--- src/rtl/encrypt_function_4.sv ---
// Function-4 encryptor: LFSR-keyed frame builder, 2-stage pipeline, one word/cycle.
// Output appears two edges after acceptance; stalls upstream once both stages are full.
module encrypt_function_4 #(
  parameter logic [10:0] SEED = 11'h5A5
) (
  input  logic        Clk,
  input  logic        Rst,
  input  logic        seed_load,
  input  logic [10:0] seed_val,
  input  logic        in_valid,
  output logic        in_ready,
  input  logic [59:0] in_data,
  output logic        out_valid,
  input  logic        out_ready,
  output logic [77:0] outEnc
);

  // An all-zero state would lock the LFSR, so zero seeds are forced to 1.
  localparam logic [10:0] SEED_FIX = (SEED == 11'h000) ? 11'h001 : SEED;

  logic [10:0] lfsr_q, lfsr_d;
  logic [5:0]  seq_q, seq_d;
  logic        s1_valid_q, s1_valid_d;
  logic [59:0] s1_data_q, s1_data_d;
  logic [10:0] s1_rand_q, s1_rand_d;
  logic [5:0]  s1_seq_q, s1_seq_d;
  logic        s2_valid_q, s2_valid_d;
  logic [77:0] out_enc_q, out_enc_d;

  logic        s1_move;
  logic        accept;
  logic [60:0] y;

  function automatic logic [59:0] key_mask(input logic [10:0] r);
    return {r[4:0], ~r, r, ~r, ~r, r};
  endfunction

  assign s1_move   = s1_valid_q && (!s2_valid_q || out_ready);
  assign in_ready  = !s1_valid_q || s1_move;
  assign accept    = in_valid && in_ready;
  assign y         = {s1_data_q, 1'b0} + {1'b0, key_mask(s1_rand_q)};
  assign out_valid = s2_valid_q;
  assign outEnc    = out_enc_q;

  always_comb begin
    lfsr_d     = lfsr_q;
    seq_d      = seq_q;
    s1_valid_d = s1_valid_q;
    s1_data_d  = s1_data_q;
    s1_rand_d  = s1_rand_q;
    s1_seq_d   = s1_seq_q;
    s2_valid_d = s2_valid_q;
    out_enc_d  = out_enc_q;

    // A seed load wins over the advance; the word accepted now still sees lfsr_q.
    if (seed_load) begin
      lfsr_d = (seed_val == 11'h000) ? 11'h001 : seed_val;
    end else if (accept) begin
      lfsr_d = {lfsr_q[9:0], lfsr_q[10] ^ lfsr_q[8]};
    end

    if (accept) begin
      s1_valid_d = 1'b1;
      s1_data_d  = in_data;
      s1_rand_d  = lfsr_q;
      s1_seq_d   = seq_q;
      seq_d      = seq_q + 6'd1;
    end else if (s1_move) begin
      s1_valid_d = 1'b0;
    end

    if (s1_move) begin
      s2_valid_d = 1'b1;
      out_enc_d  = {s1_rand_q, y, s1_seq_q};
    end else if (s2_valid_q && out_ready) begin
      s2_valid_d = 1'b0;
    end
  end

  always_ff @(posedge Clk or posedge Rst) begin
    if (Rst) begin
      lfsr_q     <= SEED_FIX;
      seq_q      <= 6'd0;
      s1_valid_q <= 1'b0;
      s1_data_q  <= 60'd0;
      s1_rand_q  <= 11'd0;
      s1_seq_q   <= 6'd0;
      s2_valid_q <= 1'b0;
      out_enc_q  <= 78'd0;
    end else begin
      lfsr_q     <= lfsr_d;
      seq_q      <= seq_d;
      s1_valid_q <= s1_valid_d;
      s1_data_q  <= s1_data_d;
      s1_rand_q  <= s1_rand_d;
      s1_seq_q   <= s1_seq_d;
      s2_valid_q <= s2_valid_d;
      out_enc_q  <= out_enc_d;
    end
  end

endmodule

--- config.mk ---
export PLATFORM = ihp-sg13g2
export DESIGN_NAME = encrypt_function_4
export DESIGN_NICKNAME = d
export VERILOG_FILES = /design/src/rtl/encrypt_function_4.sv
export SDC_FILE = /design/constraint.sdc
export NUM_CORES = 1
export LEC_CHECK = 0
export ABC_AREA = 0
export BUFFER_PORTS_ARGS = -buffer_cell sg13g2_buf_2
export CAP_MARGIN = 20
export CORE_MARGIN = 20
export CORE_UTILIZATION = 63
export DETAILED_ROUTE_END_ITERATION = 12
export PLACE_DENSITY = 0.85
export SLEW_MARGIN = 20
export SYNTH_ARGS = -nofsm -noshare
export SYNTH_HDL_FRONTEND = slang
export SYNTH_SLANG_ARGS = --single-unit
--- constraint.sdc ---
create_clock -name Clk -period 8.93 [get_ports Clk]
set_clock_uncertainty 0.15 [all_clocks]
set_input_delay 0.4465 -clock Clk [delete_from_list [all_inputs] [get_ports Clk]]
set_output_delay 0.4465 -clock Clk [all_outputs]
set_load 0.01 [all_outputs]
* Word-level counts from Yosys, hierarchy flattened
Cells that the tools add are included.
** Word-level totals
- Flip-flop bits (word level) :: 174
- Input bits :: 76
- Output and inout bits :: 80
- Word-level logic and storage cells :: 30
** Operators by class
- $add $sub $neg :: 2
- Muxes and demuxes :: 7
- Bitwise logic cells :: 2
- Reductions and logical operators :: 11
** Operators by type and width (number)
- $add A61 B60 Y61 :: 1
- $mux W11 :: 3
- $logic_not A11 Y1 :: 1
- $not A11 Y11 :: 1
- $add A6 B1 Y6 const B :: 1
- $reduce_bool A2 Y1 :: 3
- $mux W1 :: 4
- $logic_and A1 B1 Y1 :: 3
- $logic_not A1 Y1 :: 2
- $logic_or A1 B1 Y1 :: 2
- $xor A1 B1 Y1 :: 1

* Depth between registers and ports, before layout
Gate-level depths: netlist (run 1).
- Depth in word-level cells :: 7
- Mapped depth :: 18
- Gate-level depth less buffers :: 15

* Worst setup path after synthesis (run 1)
No wires, ideal clock.
- Path type :: reg-to-reg
- Start :: register s1_rand_q[10]
- End :: register out_enc_q[58], in the netlist outEnc[58]
- Library setup time :: 0.119 ns
- Arrival time :: 2.229 ns
- Data required time :: 8.661 ns
- Slack :: 6.432 ns
- Cell stages (with the launch flop) :: 17
- Buffers on the path :: 1
- Period minus slack after synthesis :: 2.498 ns
- Path through :: dfrbpq_1 > buf_16 > xnor2_1 > nand2b_1 > nor4_2 > a22oi_1 > a221oi_1 > nand4_1 > nand2_2 > a221oi_1 > nor3_2 > nand4_1 > and2_2 > o21ai_1 > and2_1 > mux2_1 > nand2_2
** On the way
- Cells in the longest elaborated chain, start to end :: 2
** Ends and longest elaborated chain
- start, declared :: RTL line 25 : logic [10:0] s1_rand_q, s1_rand_d;
- start signal, assigned :: RTL line 95 : s1_rand_q <= s1_rand_d;
- $not A11 Y11 :: RTL line 35 : return {r[4:0], ~r, r, ~r, ~r, r};
- $add A61 B60 Y61 * :: RTL line 41 : assign y = {s1_data_q, 1'b0} + {1'b0, key_mask(s1_rand_q)};
- end signal, assigned :: RTL line 98 : out_enc_q <= out_enc_d;
- end, declared :: RTL line 28 : logic [77:0] out_enc_q, out_enc_d;
Every way passes the cells marked *; elsewhere a longest branch is shown, timed or not.
A chain may end at the register's enable or synchronous reset.

* Worst setup path after layout (run 1)
- Start :: register s1_rand_q[7]
- End :: register out_enc_q[66], in the netlist outEnc[66]
The elaborated chain is that of the path after synthesis.

==> run metrics, run 1 <==
Longest Clk Path Bufs=3; largest cells by area after synthesis=dfrbpq_1 (46%), o21ai_1 (7.3%), mux2_1 (6.7%); Net Count, Synth=roughly 1,200; IO Pins=around 160; n_taps=0; P per Cell Area=roughly 140 nW/µm²; clock sink total=about 170; post-synth top area share=45.9%; Slew Limit Headroom=83.5%; worst hold endpoint=lfsr_q[2]; die height=around 210 µm; FF+latch count, synth=between 150 and 200; Mapped Area=~18,000 µm²; Total Routed Length=39.2 mm; reg2reg start=s1_rand_q[7]; synth warn=1; Synth Flop Type=dfrbpq_1; failing checks=max-fanout violations; router iterations before antenna repair=4; CTS H-tree depth=5; Remaining Overflow, GRT=0; Final Wtd Congestion=roughly 0.57; count leader, synth=dfrbpq_1; Hold Crit Class=input pin to register; Fin. Hold Viols=0; syn_area_per_cell=~16 µm²; RSZ-0062 raised after global routing=false; total setup buffers inserted after CTS=0; Max IR drop VDD=~3000 µV; Synth top cells by count=dfrbpq_1 (173), nand2_1 (162), o21ai_1 (149); fmax=between 0.3 and 0.4 GHz; Reg2Reg Capture Point=outEnc[66]; Antenna Violating Nets Remaining=0; Reg clk slew, reported paths=0.03 ns; core area=about 28,000 µm²; ANT cells=0; die footprint=44,600 µm²; standard-cell rows=44; worst-path fanout max=8; final cycle utilization of the critical path=35.9%; max-cap check violation count=0; CTS Buf Count=49; Worst-Margin Slew=around 0.41 ns; largest net degree at the start of global routing=17; 1st-iter DRT viols=515; WL/cell=roughly 29 µm; Worst path top cell family by delay=simple AND/OR/NAND/NOR gates; pins over their fanout limit=1; cells along the critical path=buf_1 -> buf_1 -> buf_1 -> or2_2 -> and2_1 -> a221oi_1 -> nor4_1 -> o21ai_1 -> and3_1 -> nand3_1 -> a221oi_1 -> o21ai_1 -> nand4_1 -> nand3_1 -> a21o_1 -> o21ai_1 -> or4_1 -> nand3_1; vias post-DR=approximately 8,900; WP buf/inv=3; WS Path Type=register to register; Post-Route Utilization=74.6%; Yosys top cell by area=dfrbpq_1; port bufs=between 150 and 200; hold slack=0.0673 ns; Metal4 wire length=between 1.5 and 2 mm; sequential fraction of the synthesis area=between 40% and 50%; Final Max Tran Viols=0; setup TNS=0 ns; root buf cell=buf_8; Die W=between 200 and 250 µm; Hold Crit Depth=2; multi-input logic area=8890 µm²; FILL cells=around 1,200; Worst Reg-to-Reg Cells=18; Leak=616 nW; Metal3 wire length=around 18 mm; register area=8480 µm²; worst skew pair latency=0.38 ns; first-pass GRT wire length=60.3 mm; Starting Density=65.0%; share of layout cells above drive strength 1=15.9%; PostCTS Resize Cnt=0; vias per cell=6.47; Total GRT Usage=11.6%; CTS tree=built; Tmin final=3.20 ns; wl on Metal2=just under 20 mm; Final setup viols=0; CP required=9.02 ns; CP max stage cell=a221oi_1; CP Launch Type=register; Nets=1,436; dpl cell area=19,600 µm²; Min-Delay Startpoint=seed_val[2]; status=finished with violations; P&R area growth vs syn=14.8%; Worst setup EP type=register; Max stage delay on crit path=about 0.34 ns; setup slack, reg-to-reg=approximately 5.7 ns; Post-Synthesis Cells=1,146; Detailed Place HPWL=roughly 30 mm; WP depth=18; DRC Markers=0; Yosys cell types=37; vias in the first global route=8,929; initial antenna violation count=0; final instance area=roughly 21,000 µm²; CP arrival=~3.3 ns; Post-CTS Hold Buffers=0
## layout make-up
cell class,count,share of cell area [%]
timing repair buffer,253,9.99
clock buffer,49,7.10
clock inverter,13,0.334
multi-input combinational,857,41.9
inverter,26,0.668
sequential,173,40.0
## report_power, final
part	internal, mW	switching (mW)
Clock	0.536	0.259
Combinational	0.346	0.430
Sequential	1.35	0.120
## cell families (layout without fill, tap and decap cells)
family	count (synthesis)	in the layout	share of synthesized area [%]
flip-flops	173	173	45.9
AND/OR/NAND/NOR	429	429	19.6
AO/OA/AOI/OAI	254	254	13.5
multiplexers	68	68	6.68
XOR/XNOR	106	106	8.34
buffers and inverters	116	341	5.96
## cell usage in the layout, fill, tap and decap left out, types with 3 or more instances in the layout
| master | instances |
|---|---|
| a221oi_1 | 18 |
| dfrbpq_1 | 173 |
| nand3_1 | 19 |
| a21oi_1 | 58 |
| nor2b_1 | 34 |
| nor2_1 | 69 |
| nand2_1 | 162 |
| or2_1 | 11 |
| buf_16 | 16 |
| or2_2 | 3 |
| buf_8 | 33 |
| nand2_2 | 4 |
| xnor2_1 | 56 |
| nand4_1 | 9 |
| nand3b_1 | 5 |
| inv_1 | 39 |
| and2_1 | 21 |
| nor4_1 | 9 |
| buf_1 | 98 |
| xor2_1 | 50 |
| mux2_1 | 68 |
| a21o_1 | 19 |
| and3_1 | 6 |
| a22oi_1 | 10 |
| nor3_1 | 20 |
| nand2b_1 | 46 |
| buf_2 | 155 |
| o21ai_1 | 149 |
## through the flow
step | setup WS [ns] | power [mW] | instances
after detailed placement | 5.83 | 2.24 | 1309
after floorplan | 5.19 | 1.98 | 1146
after global routing | 5.50 | 3.17 | 1371
after global placement | 5.98 | 2.22 | 1309
after CTS | 5.76 | 3.04 | 1371
final | 5.73 | 3.04 | 1371
## flip-flops by register name, indices dropped and copies added, names as in the netlist
register and count:
outEnc 77, s1_data_q 60, seq_q 6, lfsr_q 11
out_valid 1, s1_seq_q 6, s1_rand_q 11, s1_valid_q 1
## how the worst max path moves through the flow
stage | start | slack [ns] | to
after global routing | s1_rand_q[7] | 5.50 | outEnc[66]
after floorplan | Rst | 5.19 | lfsr_q[0]
after CTS | s1_rand_q[7] | 5.76 | outEnc[66]
final | s1_rand_q[7] | 5.73 | outEnc[66]
after global placement | s1_rand_q[3] | 5.98 | outEnc[58]
after detailed placement | s1_rand_q[7] | 5.83 | outEnc[66]
## layer usage
| layer | track usage, % | part of all wire, % |
|---|---|---|
| Metal5 | 0 | 0.0026 |
| Metal4 | 0.238 | 4.5 |
| Metal3 | 18.7 | 46 |
| Metal2 | 28.6 | 50 |
No activity file was read; power rests on OpenSTA's default activity.
==> run 2: changes to the inputs <==
--- a/config.mk
+++ b/config.mk
@@ -9,9 +9,9 @@
 export BUFFER_PORTS_ARGS = -buffer_cell sg13g2_buf_2
 export CAP_MARGIN = 20
 export CORE_MARGIN = 20
-export CORE_UTILIZATION = 63
+export CORE_UTILIZATION = 58
 export DETAILED_ROUTE_END_ITERATION = 12
-export PLACE_DENSITY = 0.85
+export PLACE_DENSITY = 0.79
 export SLEW_MARGIN = 20
 export SYNTH_ARGS = -nofsm -noshare
 export SYNTH_HDL_FRONTEND = slang
==> constraint.sdc (replaced) <==
create_clock -name Clk -period 2.98 [get_ports Clk]
set_clock_uncertainty 0.15 [all_clocks]
set_input_delay 0.149 -clock Clk [delete_from_list [all_inputs] [get_ports Clk]]
set_output_delay 0.149 -clock Clk [all_outputs]
set_load 0.01 [all_outputs]
==> run 2 against run 1 <==
  * The run still ends with max-fanout violations unresolved
  * Total power rose to 3.0 times the previous value
  * Count of clock-buffer cells in the layout stayed put
  * Sequential power grew to 3.0 times the previous value
  * Worst setup slack got worse by 5.6 ns
  * Register-to-register slack lost 5.6 ns
  * Non-clock buffer count grew 106
==> run metrics, run 2 (synthesized netlist as in run 1, its figures left out) <==
status=finished with violations; failing checks=max-fanout violations; Slew Limit Headroom=89.0%; P per Cell Area=between 400 and 500 nW/µm²; Final Wtd Congestion=between 0.5 and 0.6; Max stage delay on crit path=between 0.2 and 0.25 ns; router iterations before antenna repair=4; WL/cell=approximately 28 µm; port bufs=roughly 160; Final setup viols=0; vias post-DR=just over 9,000; Clock power frac=25.9%; die footprint=between 40,000 and 50,000 µm²; Worst-Margin Slew=0.277 ns; pins over their fanout limit=1; setup TNS=0 ns; die height=between 200 and 250 µm; dpl cell area=19,700 µm²; sw frac=between 20% and 30%; vias in the first global route=between 9,000 and 10,000; WP depth=18; IO Pins=approximately 160; CTS tree=built; Metal4 Resource Use GR=0.674%; post-placement cell count=1,324; n_taps=0; Starting Density=59.6%; largest net degree at the start of global routing=17; first-pass GRT wire length=approximately 64 mm; CTS H-tree depth=5; standard-cell rows=46; worst-path fanout max=8; hold slack=0.0537 ns; Remaining Overflow, GRT=0; CP required=3.08 ns; final cycle utilization of the critical path=94.2%; CTS Buf Count=49; vias per cell=6.26; P&R area growth vs syn=23.4%; Antenna Violating Nets Remaining=0; Max IR drop VDD=about 14,000 µV; Worst path top cell family by delay=simple AND/OR/NAND/NOR gates; Die W=roughly 220 µm; most frequent cells in the layout=dfrbpq_1 (173), nand2_1 (162), buf_2 (161); share of layout cells above drive strength 1=between 10% and 20%; final instance count without filler cells=approximately 1,500; DRC Markers=0; NetSw=2.45 mW; worst skew pair latency=~0.38 ns; Total Routed Length=~42 mm; most common cell after layout, fill and taps aside=dfrbpq_1; Total GRT Usage=~12%; 1st-iter DRT viols=543; Longest Clk Path Bufs=3; CP arrival=between 2 and 3 ns; cells along the critical path=buf_2 -> buf_4 -> buf_1 -> xor2_1 -> nand2_1 -> nor2_1 -> and3_1 -> nand2b_1 -> a21oi_2 -> a221oi_1 -> buf_2 -> o21ai_1 -> nand4_1 -> nand3_1 -> a21o_1 -> o21ai_1 -> or4_1 -> nand3_1; Reg clk slew, reported paths=0.03 ns; routing usage on Metal2=roughly 29%; max reg flops=77; Detailed Place HPWL=around 31 mm; RSZ-0062 raised after global routing=false; Hold Crit Class=input pin to asynchronous set/reset pin; Nets=around 1,500; Worst Reg-to-Reg Cells=18; Leak=~700 nW; Metal3 GRT Util=18.2%; ANT cells=0; WS Path Type=register to register; Tmin final=2.81 ns; fmax=0.356 GHz; initial antenna violation count=0; WP buf/inv=4; final instance area=22,800 µm²; root buf cell=buf_8; Final Max Tran Viols=0; Fin. Hold Viols=0; clock sink total=173; Int Pwr=6.77 mW; core area=~31,000 µm²; Combinational Power Share=approximately a quarter; layer with the highest usage=Metal2; max-cap check violation count=0; Worst setup EP type=register; CP Launch Type=register; CP max stage cell=xor2_1; Reg power frac=about 48%
[run 2: changes by cell type in the layout (fill, tap and decap cells not counted)]
cell,delta
buf_2,+6
dlygate4sd3_1,+87
inv_1,-1
buf_1,+12
a21oi_2,+1
buf_4,+1
a21oi_1,-1
inv_2,+1
[run 2: cell type report]
cell class              instances  area, µm²
fillers                      1324       8190
inverters                      26        143
multi-input cells             857       8890
flip-flops and latches        173       8480
clock inverters                13       70.8
clock buffers                  49       1500
repair buffers                359       3690
[run 2: worst min-delay path: stages]
cell   delay [ns]
buf_2        0.06
inv_2        0.09
buf_1        0.15
[run 2: final timing paths]
check	slack, ns	start	end
setup / recovery	0.17	s1_rand_q[6]	outEnc[66]
hold / removal	0.05	Rst	seq_q[3]
setup reg to reg	0.17	s1_rand_q[6]	outEnc[66]
hold reg to reg	0.13	outEnc[30]	outEnc[30]
max in group asynchronous	1.89	Rst	outEnc[30]
min in group Clk	0.13	outEnc[30]	outEnc[30]
[run 2: per-layer routing]
layer | share of wire [%] | vias to the layer above | routed length, µm
Metal5 | 0.031 | - | 13
Metal4 | 4.4 | 4 | 1860
Metal3 | 44 | 290 | 18400
Metal2 | 52 | 4301 | 21600
Metal1 | - | 4654 | -
[run 2: through the flow]
stage	power, mW	setup WS, ns	utilization, %
CTS	9.19	0.109	73.4
global placement	6.67	0.233	63.8
floorplan	5.91	0.482	-
finish	9.22	0.172	73.6
detailed placement	6.73	0.138	63.8
global route	9.64	0.000461	73.6
[run 2: what timing repair did]
action / CTS / global route
hold buffers: 87 / 0
endpoints found under the setup margin: 0 / 3
setup buffers: 0 / 4
resized for setup: 0 / 2
endpoints found under the hold margin: 77 / 0
[run 2: power groups by stage]
stage               Combinational [mW]  Clock, mW  Sequential [mW]
detailed placement                2.34          0             4.40
finish                            2.45       2.39             4.39
floorplan                         1.55          0             4.37
global placement                  2.29          0             4.38
CTS                               2.43       2.38             4.38
global route                      2.69       2.50             4.45
==> run 3: changes to the inputs <==
==> constraint.sdc (replaced) <==
create_clock -name Clk -period 3 [get_ports Clk]
set_clock_uncertainty 0.15 [all_clocks]
set_input_delay 0.15 -clock Clk [delete_from_list [all_inputs] [get_ports Clk]]
set_output_delay 0.15 -clock Clk [all_outputs]
set_load 0.01 [all_outputs]
==> run 3 against run 2 <==
  * The run still ends with max-fanout violations unresolved
  * Global-route usage grew 0.11 points
  * Sequential power is 0.9% lower
  * Cell count increased by 0.34%
  * Hold slack got worse by 0.015 ns
  * Count of clock-buffer cells in the layout stayed put
  * First-iteration DRC count increased by 5.9%
  * Fmax down 3.0%
  * Sequential cell count unchanged
  * Via count is 1.3% higher
==> run metrics, run 3 (synthesized netlist as in run 1, its figures left out) <==
P&R area growth vs syn=23.8%; Slew Limit Headroom=between 80% and 90%; max reg flops=77; P per Cell Area=~400 nW/µm²; Final Wtd Congestion=0.555; Final setup viols=0; reg2reg start=s1_rand_q[5]; IO Pins=156; final cycle utilization of the critical path=96.5%; most frequent cells in the layout=dfrbpq_1 (173), buf_2 (164), nand2_1 (162); CP Launch Type=register; cells along the critical path=xor2_1 -> nand4_1 -> buf_2 -> nor4_2 -> a22oi_1 -> a221oi_1 -> buf_2 -> nand4_1 -> buf_2 -> a21oi_1 -> a221oi_1 -> buf_2 -> o21ai_1 -> nand4_1 -> nand3_1 -> a21o_1 -> o21ai_1 -> or4_1 -> nand3_1; Worst path top cell family by delay=compound AO/OA/AOI/OAI gates; port bufs=155; n_taps=0; die footprint=about 48,000 µm²; Die W=approximately 220 µm; initial antenna violation count=0; Antenna Violating Nets Remaining=0; WS Path Type=register to register; ANT cells=0; worst-path fanout max=5; Leak=~700 nW; multi-input logic area=~8900 µm²; CTS H-tree depth=5; WL/cell=approximately 29 µm; CTS tree=built; Post-Route Utilization=73.8%; Total Routed Length=about 42 mm; most common cell after layout, fill and taps aside=dfrbpq_1; Max stage delay on crit path=roughly 0.24 ns; CP max stage cell=dfrbpq_1; die height=approximately 220 µm; Worst Reg-to-Reg Cells=19; FILL cells=about 1,300; register area=around 8500 µm²; Detailed Place HPWL=between 30 and 40 mm; vias post-DR=9,369; Starting Density=between 50% and 60%; Reg2Reg Capture Point=outEnc[66]; CP required=around 3.1 ns; WP buf/inv=4; first-pass GRT wire length=roughly 65 mm; Fin. Hold Viols=0; failing checks=max-fanout violations; most frequent CP cell=buf_2; largest net degree at the start of global routing=17; pins over their fanout limit=1; max-cap check violation count=0; Tmin final=~2.9 ns; Worst setup EP type=register; Hold Crit Class=input pin to asynchronous set/reset pin; status=finished with violations; setup slack, reg-to-reg=between 0.1 and 0.15 ns; vias in the first global route=approximately 9,300; Total GRT Usage=about an eighth; worst skew pair latency=approximately 0.38 ns; hold slack=roughly 0.04 ns; clock sink total=between 150 and 200; CTS Buf Count=between 40 and 50; Worst-Margin Slew=0.316 ns; standard-cell rows=46; root buf cell=buf_8; Reg clk slew, reported paths=~0.03 ns; fmax=0.345 GHz; share of layout cells above drive strength 1=between 10% and 20%; core area=between 30,000 and 40,000 µm²; router iterations before antenna repair=4; 1st-iter DRT viols=between 500 and 600; CP arrival=~3.0 ns; Final Max Tran Viols=0; Remaining Overflow, GRT=0; vias per cell=6.32; Nets=around 1,500; DRC Markers=0; Max IR drop VDD=roughly 12,000 µV; Longest Clk Path Bufs=3
-- run 3: tightest hold or removal path, cell delays in order --
cell and delay (ns):
buf_2 0.06, inv_2 0.08, buf_1 0.15
-- run 3: worst max path at each step --
stage / start / endpoint / slack (ns) / depth (start not counted)
6_report: s1_rand_q[5] / outEnc[66] / 0.10 / 19
5_1_grt: s1_rand_q[2] / outEnc[66] / -0.008 / 18
4_1_cts: s1_rand_q[5] / outEnc[66] / 0.07 / 15
3_5_place_dp: s1_rand_q[5] / outEnc[66] / 0.12 / 15
3_3_place_gp: s1_data_q[6] / outEnc[66] / 0.23 / 15
2_1_floorplan: s1_rand_q[10] / outEnc[58] / 0.50 / 16
-- run 3: metrics by stage --
| step | total power [mW] | std cells | cell area, µm² | setup slack (ns) | TNS [ns] |
|---|---|---|---|---|---|
| final | 9.17 | 1482 | 22900 | 0.104 | 0 |
| after global routing | 9.60 | 1482 | 22900 | -0.00801 | -0.00801 |
| after CTS | 9.14 | 1475 | 22800 | 0.0719 | 0 |
| after detailed placement | 6.69 | 1322 | 19700 | 0.117 | 0 |
| after global placement | 6.62 | 1322 | 19700 | 0.234 | 0 |
| after floorplan | 5.87 | 1146 | 18500 | 0.502 | 0 |
-- run 3: area by class of cell --
| class | instances | share of cell area (%) |
|---|---|---|
| Timing Repair Buffer | 364 | 16.5 |
| Sequential cell | 173 | 37.1 |
| Multi-Input combinational cell | 857 | 38.9 |
| Clock buffer | 49 | 6.58 |
| Clock inverter | 13 | 0.310 |
| Inverter | 26 | 0.627 |
-- run 3: what timing repair did --
item / in CTS / in global routing
setup buffers: 0 / 7
hold buffers: 91 / 0
hold endpoints to repair: 74 / 0
gates resized for setup: 0 / 1
setup endpoints to repair: 0 / 5
-- run 3: metal layers --
layer	routed length [µm]	vias up	track usage, %
Metal1	-	4662	-
Metal2	21800	4360	29.8
Metal3	18400	347	18.0
Metal5	0	-	0
Metal4	2200	0	0.415
-- run 3: power breakdown --
group,internal (mW),switching [mW],total [mW]
combinational,1.12,1.33,2.45
clock,1.60,0.776,2.37
sequential,4.01,0.339,4.35
